**config.mk**
```make
export PLATFORM = ihp-sg13g2
export DESIGN_NAME = fifo_wr_arbiter
export DESIGN_NICKNAME = d
export VERILOG_FILES = /design/src/rtl/fifo_wr_arbiter.sv
export SDC_FILE = /design/constraint.sdc
export NUM_CORES = 1
export LEC_CHECK = 0
export BUFFER_PORTS_ARGS = -buffer_cell sg13g2_buf_4
export CORE_MARGIN = 22
export CORE_UTILIZATION = 53
export CTS_CLUSTER_DIAMETER = 200
export DETAILED_ROUTE_END_ITERATION = 7
export PLACE_DENSITY = 0.87
export SYNTH_ARGS = -nofsm -noshare
export SYNTH_HDL_FRONTEND = slang
export SYNTH_SLANG_ARGS = --single-unit
```
**constraint.sdc**
```tcl
create_clock -name clk -period 2.95 [get_ports clk]
set_clock_uncertainty 0.1 [all_clocks]
set_input_delay 0.295 -clock clk [delete_from_list [all_inputs] [get_ports clk]]
set_output_delay 0.295 -clock clk [all_outputs]
set_load 0.005 [all_outputs]
```
**src/rtl/fifo_wr_arbiter.sv**
```systemverilog
`default_nettype none
// ============================================================================
// Module   : fifo_wr_arbiter
// Purpose  : Round-robin burst arbiter sharing one fifo_sync write port
//            among NUM_REQ producers, with a running beat counter.
// Revision : 1.0
// ============================================================================
module fifo_wr_arbiter #(
   parameter int NUM_REQ   = 4,
   parameter int IDX_W     = 2,
   parameter int DATA_W    = 8,
   parameter int MAX_BURST = 4,
   parameter int CNT_W     = 16
) (
   input  logic                      clk,
   input  logic                      rst,
   input  logic [NUM_REQ-1:0]        i_req_valid,
   input  logic [NUM_REQ-1:0]        i_req_last,
   input  logic [NUM_REQ*DATA_W-1:0] i_req_data,
   output logic [NUM_REQ-1:0]        o_req_ready,
   input  logic                      i_fifo_full,
   output logic                      o_fifo_wr_en,
   output logic [DATA_W-1:0]         o_fifo_data_in,
   output logic                      o_grant_active,
   output logic [IDX_W-1:0]          o_grant_id,
   output logic [CNT_W-1:0]          o_beat_count
);

   localparam int                   c_BURST_W   = (MAX_BURST > 1) ? $clog2(MAX_BURST) : 1;
   localparam logic [c_BURST_W-1:0] c_BURST_END = c_BURST_W'(MAX_BURST - 1);

   typedef enum logic [0:0] {
      ST_IDLE  = 1'b0,
      ST_GRANT = 1'b1
   } state_t;

   state_t               r_state;
   logic                 r_grant_active;
   logic [IDX_W-1:0]     r_grant_id;
   logic [IDX_W-1:0]     r_last_grant;
   logic [c_BURST_W-1:0] r_burst_cnt;
   logic [CNT_W-1:0]     r_beat_count;

   logic                 w_pick_valid;
   logic [IDX_W-1:0]     w_pick_idx;
   logic [IDX_W-1:0]     w_cand;
   logic                 w_sel_valid;
   logic                 w_sel_last;
   logic [DATA_W-1:0]    w_sel_data;
   logic                 w_beat;

   // Search starts just after the last granted producer so the previous owner ranks lowest.
   always_comb begin
      w_pick_valid = 1'b0;
      w_pick_idx   = '0;
      w_cand       = '0;
      for (int k = 1; k <= NUM_REQ; k++) begin
         w_cand = IDX_W'((int'(r_last_grant) + k) % NUM_REQ);
         if (!w_pick_valid && i_req_valid[w_cand]) begin
            w_pick_valid = 1'b1;
            w_pick_idx   = w_cand;
         end
      end
   end

   always_comb begin
      w_sel_valid = 1'b0;
      w_sel_last  = 1'b0;
      w_sel_data  = '0;
      for (int i = 0; i < NUM_REQ; i++) begin
         if (r_grant_id == IDX_W'(i)) begin
            w_sel_valid = i_req_valid[i];
            w_sel_last  = i_req_last[i];
            w_sel_data  = i_req_data[i*DATA_W +: DATA_W];
         end
      end
   end

   // A beat landing in a reset cycle is dropped so the FIFO never sees it.
   assign w_beat = (r_state == ST_GRANT) && w_sel_valid && !i_fifo_full && !rst;

   always_comb begin
      o_req_ready = '0;
      for (int i = 0; i < NUM_REQ; i++) begin
         o_req_ready[i] = w_beat && (r_grant_id == IDX_W'(i));
      end
   end

   assign o_fifo_wr_en   = w_beat;
   assign o_fifo_data_in = (r_state == ST_GRANT) ? w_sel_data : '0;
   assign o_grant_active = r_grant_active;
   assign o_grant_id     = r_grant_id;
   assign o_beat_count   = r_beat_count;

   always_ff @(posedge clk) begin
      if (rst) begin
         r_state        <= ST_IDLE;
         r_grant_active <= 1'b0;
         r_grant_id     <= '0;
         r_last_grant   <= IDX_W'(NUM_REQ - 1);
         r_burst_cnt    <= '0;
         r_beat_count   <= '0;
      end else begin
         case (r_state)
            ST_IDLE: begin
               if (w_pick_valid) begin
                  r_state        <= ST_GRANT;
                  r_grant_active <= 1'b1;
                  r_grant_id     <= w_pick_idx;
                  r_last_grant   <= w_pick_idx;
                  r_burst_cnt    <= '0;
               end
            end
            ST_GRANT: begin
               if (w_beat) begin
                  r_beat_count <= r_beat_count + CNT_W'(1);
                  if (w_sel_last || (r_burst_cnt == c_BURST_END)) begin
                     r_state        <= ST_IDLE;
                     r_grant_active <= 1'b0;
                     r_burst_cnt    <= '0;
                  end else begin
                     r_burst_cnt <= r_burst_cnt + c_BURST_W'(1);
                  end
               end else if (!w_sel_valid) begin
                  r_state        <= ST_IDLE;
                  r_grant_active <= 1'b0;
                  r_burst_cnt    <= '0;
               end
            end
            default: begin
               r_state        <= ST_IDLE;
               r_grant_active <= 1'b0;
            end
         endcase
      end
   end

endmodule
`default_nettype wire

```
== Word level (Yosys, flattened, before mapping) ==
Index checks and enable logic that the tools add are counted.

* Divide/modulo/power cells: 0
* Shift-type cells: 0
* Bitwise operators: 1
* Reduce and logical (&&, ||, !) cells: 21
* Multiplexer cells: 44
* Equality and inequality tests: 7
* Multipliers: 0
* Order comparisons: 4
* Add/subtract/negate cells: 6

{| class="wikitable"
|+ Operators by type and width
! cell !! count
|-
| 8-bit two-way mux || 5
|-
| 1-bit two-way mux || 24
|-
| 16-bit by 1-bit adder with 16-bit output, second input constant || 1
|-
| 2-bit two-way mux || 8
|-
| 2-bit by 3-bit less-than comparator with 1-bit output, second input constant || 4
|-
| 1-bit logical AND || 10
|-
| 1-bit binary-select mux with 2-bit select || 4
|-
| 2-bit by 1-bit adder with 2-bit output, second input constant || 3
|-
| 2-bit equality test, second input constant || 3
|-
| 3-bit by 2-bit != test with 1-bit output, second input constant || 2
|-
| 2-bit AND reduction || 3
|-
| 1-bit zero test || 5
|-
| 2-bit adder, second input constant || 2
|-
| 1-bit one-hot mux with 2 select lines || 2
|-
| 2-bit one-hot mux with 2 select lines || 1
|-
| 3-bit AND reduction || 1
|-
| 2-bit by 1-bit equality test with 1-bit output, second input constant || 1
|-
| 2-bit zero test || 1
|-
| 2-bit != test, second input constant || 1
|-
| 1-bit logical OR || 1
|-
| 1-bit NOT || 1
|}

* Memories: 0
* Latch bits: 0
* Register bits: 24
* Word-level logic and storage cells: 89
* Input bits: 43
* Output and inout bits: 32
* Bits in read-only memories: 0
* RAM bits: 0

== Depth between registers and ports, before layout ==
Gate-level depths: netlist (run 1).

* Word-level depth: 15
* Depth in mapped cells: 7
* Depth with buffers taken out: 6

== Worst setup path before layout (run 1) ==
Ideal clock, no wire load.

* Path kind: flip-flop to flip-flop
* From: register r_grant_id[1] (netlist: o_grant_id[1])
* To: register r_beat_count[14] (netlist: o_beat_count[14])
* Library setup time: 126 ps
* Setup slack: 1,526 ps
* Period minus slack after synthesis: 1,424 ps
* Data required time: 2,724 ps
* Arrival: 1,198 ps
* Path buffers: 1
* Stages on the path, launching flop included: 8
* Path through: dfrbpq_1 buf_16 mux4_1 nand3_1 inv_4 nand4_1 or3_1 a21oi_1

* Cells in the longest elaborated chain, start to end: 9
* Elaborated cells on any way between the ends: 12
* Those cells by class: eq/ne (3); mux (4); reduce/logical (5)

{| class="wikitable"
|+ Ends and longest elaborated chain
! item !! line !! source
|-
| start: declaration || 39 || <nowiki>logic [IDX_W-1:0] r_grant_id;</nowiki>
|-
| start signal: assignment || 109 || <nowiki>r_grant_id <= w_pick_idx;</nowiki>
|-
| 2-bit zero test || 71 || <nowiki>if (r_grant_id == IDX_W'(i)) begin</nowiki>
|-
| 1-bit two-way mux (3 in series) || 71 ||
|-
| 1-bit two-way mux (*) || 71 ||
|-
| 1-bit logical AND (*) (3 in series) || 80 || <nowiki>assign w_beat = (r_state == ST_GRANT) && w_sel_valid && !i_fifo_full && !rst;</nowiki>
|-
| named net o_fifo_wr_en || 22 || <nowiki>output logic o_fifo_wr_en,</nowiki>
|-
| 2-bit AND reduction (no source line) (*) || n/a ||
|-
| end signal: assignment || 116 || <nowiki>r_beat_count <= r_beat_count + CNT_W'(1);</nowiki>
|-
| end: declaration || 42 || <nowiki>logic [CNT_W-1:0] r_beat_count;</nowiki>
|}

The timed path passes the listed nets; every way through them passes the cells marked *.
A chain may end at the register's enable or synchronous reset.

== Worst setup path after layout (run 1) ==
* From: register r_grant_id[1] (netlist: o_grant_id[1])
* To: output port o_fifo_data_in[2]

* Cells in the longest elaborated chain, start to end: 6
* Elaborated cells on any way between the ends: 9
* Those cells by class: eq/ne (3); mux (5); reduce/logical (1)

{| class="wikitable"
|+ Ends and longest elaborated chain
! item !! line !! source
|-
| 2-bit zero test || 71 ||
|-
| 8-bit two-way mux (3 in series) || 71 ||
|-
| 8-bit two-way mux (*) || 71 ||
|-
| 8-bit two-way mux (*) || 90 || <nowiki>assign o_fifo_data_in = (r_state == ST_GRANT) ? w_sel_data : '0;</nowiki>
|-
| end: declaration || 23 || <nowiki>output logic [DATA_W-1:0] o_fifo_data_in,</nowiki>
|}

Mark *: on every way between the ends. The rest lies on a longest branch, timed or not.

==> results.yml, run 1 <==
route:
  dr.first_iter.drc_count: 80
  via_count: 1471
  final_antenna_net_count: 0
  dr.pass1.iters: 4
  wire_per_inst_um: 25.6
  viasPerCell: 5.43
  totalWireLength_um: 6940
  remaining_drc_errors: 0
sta:
  tns_ns: 0
  fmax_mhz: 575
  finalHoldViolCount: 0
  fin_crit_ns: 1.74
  finalCritPeriodShare_pct: 58.9
  drv_fanout: 0
  tightestPinTransition_ns: 0.352
  setup_viol: 0
  rsz0062_at_grt: "no"
  drv_slew: 0
  relSlewSlack_pct: 85.9
floorplanning:
  core_area_um2: 5210
  die_w_um: 117
  tapCellCount: 0
  die_h_um: 117
  rows: 19
  io_pins: 75
  start_util_pct: 54.2
  dieArea_um2: 13700
clock_tree:
  insertion_delay_ns: 0.19
  clk_pin_slew_ns: 0.04
  cts_tree: "done"
  postCtsSetupBuffers: 0
  h-tree-depth: 2
  hold_buffers: 0
  cts_max_path_buffers: 2
  numCtsBuffers: 5
  cts_root_buffer: "buf_4"
  cts_resized: 0
  clock_sinks: 24
critical_path:
  r2r-start: "o_grant_id[1]"
  crit_fanout: 8
  critPathMaxStageDelay_ns: 0.35
  crit_path_start_kind: "flip-flop"
  path_cells: "buf_1 > mux4_1 > and2_1 > buf_4"
  required_ns: 2.56
  setup.worst_path.start: "o_grant_id[1]"
  arrival_ns: 1.34
  critPathKind: "flip-flop to primary output"
  crit_slowest_cell: "buf_1"
  cp-end-kind: "primary output"
layout:
  final_common_cell: "buf_4"
  multi_input_area_um2: 1450
  final_cell_mix: "buf_4 (79), dfrbpq_1 (24), tiehi (24), nor2_1 (22)"
  regArea_um2: 1180
  fin_area_um2: 4090
  fill_cells: 226
  syn_to_final_growth_pct: 45.0
  drive_above_1_share_pct: 30.3
  n_antenna_cell: 0
  fin_nets: 316
min_path:
  holdCritStartpoint: "rst"
  hp-class: "input port to flip-flop"
synth:
  netlist.area_leader.share_pct: 41.7
  ys.flop_type: "dfrbpq_1"
  synth_warnings: 1
  synth_cell_type_count: 25
  syn_area_per_cell_um2: 16.6
  ys_seq_elements: 24
  netlist_area_um2: 2820
  synth_area_leader_cell: "dfrbpq_1"
  syn_inst: 170
  synthTopCellsByArea: "dfrbpq_1 (42%), mux4_1 (14%), nor2_1 (5.7%)"
  seq_area_frac_synth_pct: 41.7
grt:
  grt_antenna_before_repair: 0
  grt_pass1_vias: 1499
  track_usage_pct: 7.18
  grt_max_degree: 9
  overflow: 0
  grt_pass1_wl_um: 10700
power_and_ir_drop:
  power_density_nw_per_um2: 177
  peakVddDrop_uv: 1800
  p_leak_nw: 101
place:
  port_buffers: 74
  dp_hpwl_um: 6150
  gp_congestion: 0.593
  post_dp_cell_area_um2: 4020
run_status:
  status: "finished clean"
job:
  cap_violations: 0
layer usage:
metal	routed length [um]	up-vias	track usage, %
Metal5	3	-	0
Metal4	161	2	0
Metal3	2430	30	8.77
Metal2	4340	647	21.7
Metal1	-	792	-
stage by stage:
| stage | total power [mW] | instances | hold WS, ns | util, % | setup WS, ns |
|---|---|---|---|---|---|
| global placement | 0.601 | 266 | 0.187 | 77.2 | 1.38 |
| floorplan | 0.540 | 193 | 0.170 | - | 1.53 |
| detailed placement | 0.605 | 266 | 0.204 | 77.2 | 1.37 |
| finish | 0.725 | 271 | 0.169 | 78.6 | 1.21 |
| global route | 0.750 | 271 | 0.162 | 78.6 | 1.13 |
| CTS | 0.729 | 271 | 0.163 | 78.6 | 1.20 |
sequential cells by signal, indices dropped and copies added (netlist names):
register	cells
r_burst_cnt	2
r_state	1
o_grant_active	1
o_grant_id	2
o_beat_count	16
r_last_grant	2
synthesized netlist by cell type (all sizes together) (2+ instances only):
cell and instances:
or2 2, dfrbpq 24, buf 9, xnor2 9, inv 14, nand2 12, nor3 10, nor2 22
xor2 5, a21oi 13, nor2b 2, and2 9, mux4 10, o21ai 10, or3 2, nand4 3
nor4 6, nand3 5
cells by family (layout without fill, tap and decap cells):
family / Yosys count / count (layout) / synth area share, %
compound gates: 24 / 24 / 7.85
flops: 24 / 24 / 41.7
xor+xnor: 14 / 14 / 7.20
buf+inv: 23 / 101 / 6.56
simple gates: 74 / 74 / 23.0
mux: 10 / 10 / 13.5
other cells: 1 / 24 / 0.257
final cells by class:
type / instances / share of cell area [%]
multi-input combinational: 122 / 35.5
sequential: 24 / 28.7
timing repair buffer: 82 / 27.7
tie: 24 / 4.26
inverter: 14 / 2.00
clock buffer: 5 / 1.77
path summary, 6_finish.rpt:
| path | to | slack, ns | cells after the start |
|---|---|---|---|
| worst max-delay path | o_fifo_data_in[2] | 1.21 | 4 |
| worst min-delay path | o_beat_count[14] | 0.17 | 2 |
| worst max register to register | r_state | 1.30 | 6 |
| worst min register to register | r_burst_cnt[1] | 0.22 | 2 |
worst max-delay path: cells and delay by family, from the launching register on:
kind / cells / cell delay, ns
buffers and inverters: 2 / 0.42
flip-flops: 1 / 0.32
multiplexers: 1 / 0.33
AND/OR/NAND/NOR: 1 / 0.09
power breakdown:
| part | switching (mW) | internal (mW) |
|---|---|---|
| registers | 0.00979 | 0.450 |
| logic | 0.0529 | 0.0872 |
| clock network | 0.0628 | 0.0624 |
| total | 0.126 | 0.599 |
(Power assumes the default switching activity.)
==> run 2: changes to the inputs <==
Settings changed: CORE_UTILIZATION 53 to 45, PLACE_DENSITY 0.87 to 0.78.
Clock period 2.95 ns to 1.4 ns, I/O delays scaled along.
==> results.yml, run 2 (synthesis results as in run 1) <==
sta:
  hold-worst-slack_ns: 0.154
  drv_fanout: 0
  fmax_mhz: 756
  fin_crit_ns: 1.32
  finalHoldViolCount: 0
  finalCritPeriodShare_pct: 94.5
  setup_viol: 0
  relSlewSlack_pct: 90.5
  drv_slew: 0
  tightestPinTransition_ns: 0.239
critical_path:
  reg2reg_to: "o_beat_count[15]"
  critPathKind: "flip-flop to flip-flop"
  r2r_slack_ns: 0.08
  r2r_cells: 7
  cp.buffers_inverters: 2
  arrival_ns: 1.29
  r2r-start: "o_grant_id[1]"
  path_cells: "mux4_1 > nand3_1 > inv_4 > nand4_1 > buf_1 > or3_1 > a21oi_1"
  critPathMaxStageDelay_ns: 0.23
  setup.worst_path.start: "o_grant_id[1]"
  required_ns: 1.37
  crit_family: "simple AND/OR/NAND/NOR gates"
  crit_path_start_kind: "flip-flop"
  cp-end-kind: "flip-flop"
  crit_fanout: 7
  crit_slowest_cell: "mux4_1"
route:
  remaining_drc_errors: 0
  dr.first_iter.drc_count: 52
  viasPerCell: 5.11
  dr.pass1.iters: 4
  totalWireLength_um: 6740
  final_antenna_net_count: 0
  via_count: 1442
  wire_per_inst_um: 23.9
grt:
  track_usage_pct: 6.13
  grt_antenna_before_repair: 0
  grt_pass1_wl_um: 10400
  grt_max_degree: 9
  overflow: 0
  grt_pass1_vias: 1516
place:
  port_buffers: 74
  dp_hpwl_um: 5770
  gp_congestion: 0.584
layout:
  fin_nets: 327
  n_antenna_cell: 0
  largest_register_ffs: 16
  final_cell_mix: "buf_4 (80), dfrbpq_1 (24), tiehi (24), nor2_1 (22), buf_1 (14)"
  regArea_um2: 1180
  syn_to_final_growth_pct: 49.1
  final_common_cell: "buf_4"
  multi_input_area_um2: 1460
  final_util_pct: 70.7
  fill_cells: 305
  drive_above_1_share_pct: 31.2
floorplanning:
  rows: 20
  die_w_um: 123
  start_util_pct: 47.4
  tapCellCount: 0
  dieArea_um2: 15200
  io_pins: 75
  die_h_um: 123
  core_area_um2: 5950
min_path:
  min_delay_worst_endpoint: "o_beat_count[15]"
  hp-class: "input port to flip-flop"
  holdCritStartpoint: "rst"
  hold_path_depth: 3
clock_tree:
  numCtsBuffers: 5
  cts_tree: "done"
  hold_buffers: 0
  cts_root_buffer: "buf_4"
  insertion_delay_ns: 0.19
  clock_sinks: 24
  h-tree-depth: 2
  cts_max_path_buffers: 2
  clk_pin_slew_ns: 0.05
power_and_ir_drop:
  power_density_nw_per_um2: 366
  p_leak_nw: 138
  p_clk_share_pct: 17.7
  power.internal_mw: 1.27
  combPwrFrac_pct: 20.1
  p_switching_mw: 0.270
  switching_share_pct: 17.5
  peakVddDrop_uv: 5000
  p_seq_share_pct: 62.2
job:
  cap_violations: 0
run_status:
  status: "finished clean"
[run 2: cell type report]
cell class	instances	area share, %
tie cells	24	4.14
clock buffers	5	1.73
flip-flops and latches	24	28.0
multi-input cells	122	34.7
inverters	14	1.94
repair buffers	93	29.5
[run 2: tightest hold or removal path, stage by stage]
cell and delay (ns):
buf_4 0.08, buf_1 0.14, a21oi_1 0.05
[run 2: worst max-delay path by stage]
stage | to | slack [ns] | depth (start not counted)
floorplan | o_beat_count[14] | 0.007 | 7
global placement | o_fifo_data_in[6] | 0.05 | 5
detailed placement | o_fifo_data_in[0] | 0.04 | 5
CTS | o_beat_count[7] | 0.002 | 7
global route | o_beat_count[15] | -0.004 | 7
finish | o_beat_count[15] | 0.08 | 7
[run 2: repair_timing]
item | 4_1_cts | 5_1_grt
resized for setup | 2 | 4
pin swaps | 0 | 2
hold endpoints to repair | 0 | 0
endpoints found under the setup margin | 6 | 10
setup buffers | 0 | 3
[run 2: routing by layer]
| metal | vias up | track usage, % | routed length [um] |
|---|---|---|---|
| Metal1 | 816 | - | - |
| Metal4 | 0 | 0 | 47 |
| Metal3 | 9 | 8.39 | 2620 |
| Metal5 | - | 0 | 0 |
| Metal2 | 617 | 17.3 | 4080 |
[run 2: through the flow]
step           setup TNS [ns]  area, um2  total power, mW  instances  setup slack [ns]
3_5_place_dp                0       4080             1.27        274            0.0446
2_1_floorplan               0       2990             1.14        193           0.00657
4_1_cts                     0       4160             1.54        279           0.00188
5_1_grt              -0.00446       4210             1.60        282          -0.00446
6_report                    0       4210             1.54        282            0.0771
3_3_place_gp                0       4080             1.27        274            0.0546
[run 2: power groups by stage]
stage / Sequential (mW) / Combinational [mW] / Clock [mW]
5_1_grt: 0.959 / 0.337 / 0.303
4_1_cts: 0.958 / 0.305 / 0.281
3_3_place_gp: 0.970 / 0.299 / 0
6_report: 0.958 / 0.309 / 0.272
3_5_place_dp: 0.970 / 0.303 / 0
2_1_floorplan: 0.970 / 0.169 / 0
==> run 3: changes to the inputs <==
==> constraint.sdc (replaced) <==
create_clock -name clk -period 1.4 [get_ports clk]
set_clock_uncertainty 0.1 [all_clocks]
set_input_delay 0.07 -clock clk [delete_from_list [all_inputs] [get_ports clk]]
set_output_delay 0.07 -clock clk [all_outputs]
set_load 0.005 [all_outputs]
==> results.yml, run 3 (synthesis results as in run 1) <==
sta:
  setup_viol: 0
  drv_slew: 0
  fin_crit_ns: 1.32
  finalCritPeriodShare_pct: 94.0
  drv_fanout: 0
  hold-worst-slack_ns: 0.0734
  tightestPinTransition_ns: 0.232
  fmax_mhz: 760
  tns_ns: 0
  finalHoldViolCount: 0
  relSlewSlack_pct: 90.7
  fin_ws_ns: 0.0843
place:
  post_dp_cell_area_um2: 4080
  port_buffers: 74
  dp.cells: 275
  place_ws_ns: 0.0334
  dp_hpwl_um: 5790
  gp_congestion: 0.594
critical_path:
  critPathMaxStageDelay_ns: 0.25
  crit_path_start_kind: "flip-flop"
  r2r-start: "o_grant_id[1]"
  setup.worst_path.start: "o_grant_id[0]"
  r2r_slack_ns: 0.08
  required_ns: 1.23
  cp.buffers_inverters: 3
  r2r_cells: 7
  crit_family: "buffers and inverters"
  worst-path-stages: 5
  arrival_ns: 1.15
  critPathKind: "flip-flop to primary output"
  crit_fanout: 8
  path_cells: "buf_1 > buf_1 > mux4_1 > and2_1 > buf_4"
  crit_slowest_cell: "buf_1"
  endpoint: "o_fifo_data_in[6]"
  cp-end-kind: "primary output"
  cp_common_cell: "buf_1"
  reg2reg_to: "o_beat_count[14]"
grt:
  grt_max_degree: 9
  grt_pass1_wl_um: 10300
  overflow: 0
  grt_pass1_vias: 1553
  grt_antenna_before_repair: 0
  track_usage_pct: 6.05
clock_tree:
  numCtsBuffers: 5
  insertion_delay_ns: 0.19
  hold_buffers: 0
  cts_max_path_buffers: 2
  clk_pin_slew_ns: 0.04
  h-tree-depth: 2
  cts_tree: "done"
  clock_sinks: 24
  cts_root_buffer: "buf_4"
route:
  totalWireLength_um: 6640
  remaining_drc_errors: 0
  wire_per_inst_um: 23.5
  via_count: 1457
  final_antenna_net_count: 0
  viasPerCell: 5.15
  dr.pass1.iters: 4
  dr.first_iter.drc_count: 42
power_and_ir_drop:
  peakVddDrop_uv: 4690
  power_density_nw_per_um2: 366
  total_power_mw: 1.53
  p_leak_nw: 143
floorplanning:
  tapCellCount: 0
  core_area_um2: 5950
  start_util_pct: 47.4
  rows: 20
  die_h_um: 123
  dieArea_um2: 15200
  die_w_um: 123
  io_pins: 75
layout:
  syn_to_final_growth_pct: 48.6
  fill_cells: 287
  fin_area_um2: 4190
  fin_cells: 283
  final_cell_mix: "buf_4 (80), tiehi (24), dfrbpq_1 (23), nor2_1 (22), buf_1 (16)"
  largest_register_ffs: 16
  fin_nets: 328
  final_util_pct: 70.4
  drive_above_1_share_pct: 30.7
  final_common_cell: "buf_4"
  n_antenna_cell: 0
min_path:
  hp-class: "input port to flip-flop"
job:
  cap_violations: 0
run_status:
  status: "finished clean"
[run 3: changes by cell type in the layout (fill, tap and decap cells not counted), sizes merged]
cell  change
buf       +1
[run 3: repair_timing]
action | in CTS | in global routing
pin swaps | 0 | 2
setup buffers | 0 | 3
resized for setup | 2 | 3
endpoints found under the setup margin | 6 | 8
[run 3: worst min path at each step]
stage / cells past startpoint / end / from / slack (ns)
after floorplan: 2 / o_req_ready[1] / i_req_valid[1] / 0.11
after global placement: 2 / r_burst_cnt[1] / r_burst_cnt[1] / 0.19
after detailed placement: 2 / r_burst_cnt[1] / r_burst_cnt[1] / 0.19
after CTS: 4 / o_grant_id[0] / i_req_valid[0] / 0.06
after global routing: 4 / o_grant_id[0] / i_req_valid[0] / 0.11
final: 4 / o_grant_id[0] / i_req_valid[0] / 0.07
[run 3: worst register-to-register path, stage delays in order (launching register included)]
cell and delay (ns):
dfrbpq_2 0.20, mux4_1 0.25, nand3_1 0.15, inv_4 0.07, nand4_1 0.09, buf_2 0.12, or3_1 0.13, a21oi_1 0.07
[run 3: routing by layer]
layer	wire length [um]	track usage [%]	vias up	part of all wire, %
Metal3	2670	8.66	8	40
Metal1	-	-	817	-
Metal5	0	0	-	0
Metal4	46	0	0	0.69
Metal2	3930	16.6	632	59
[run 3: layout make-up]
cell class	instances	area (um2)	area share, %
Timing Repair Buffer	94	1230	29.4
Clock buffer	5	72.6	1.73
Sequential cell	24	1180	28.1
Multi-Input combinational cell	122	1450	34.7
Tie cell	24	174	4.16
Inverter	14	81.6	1.95
[run 3: power breakdown]
part	total [mW]	switching, mW	internal [mW]
combinational	0.303	0.116	0.187
sequential	0.961	0.0128	0.948
clock	0.269	0.138	0.132
total	1.53	0.267	1.27
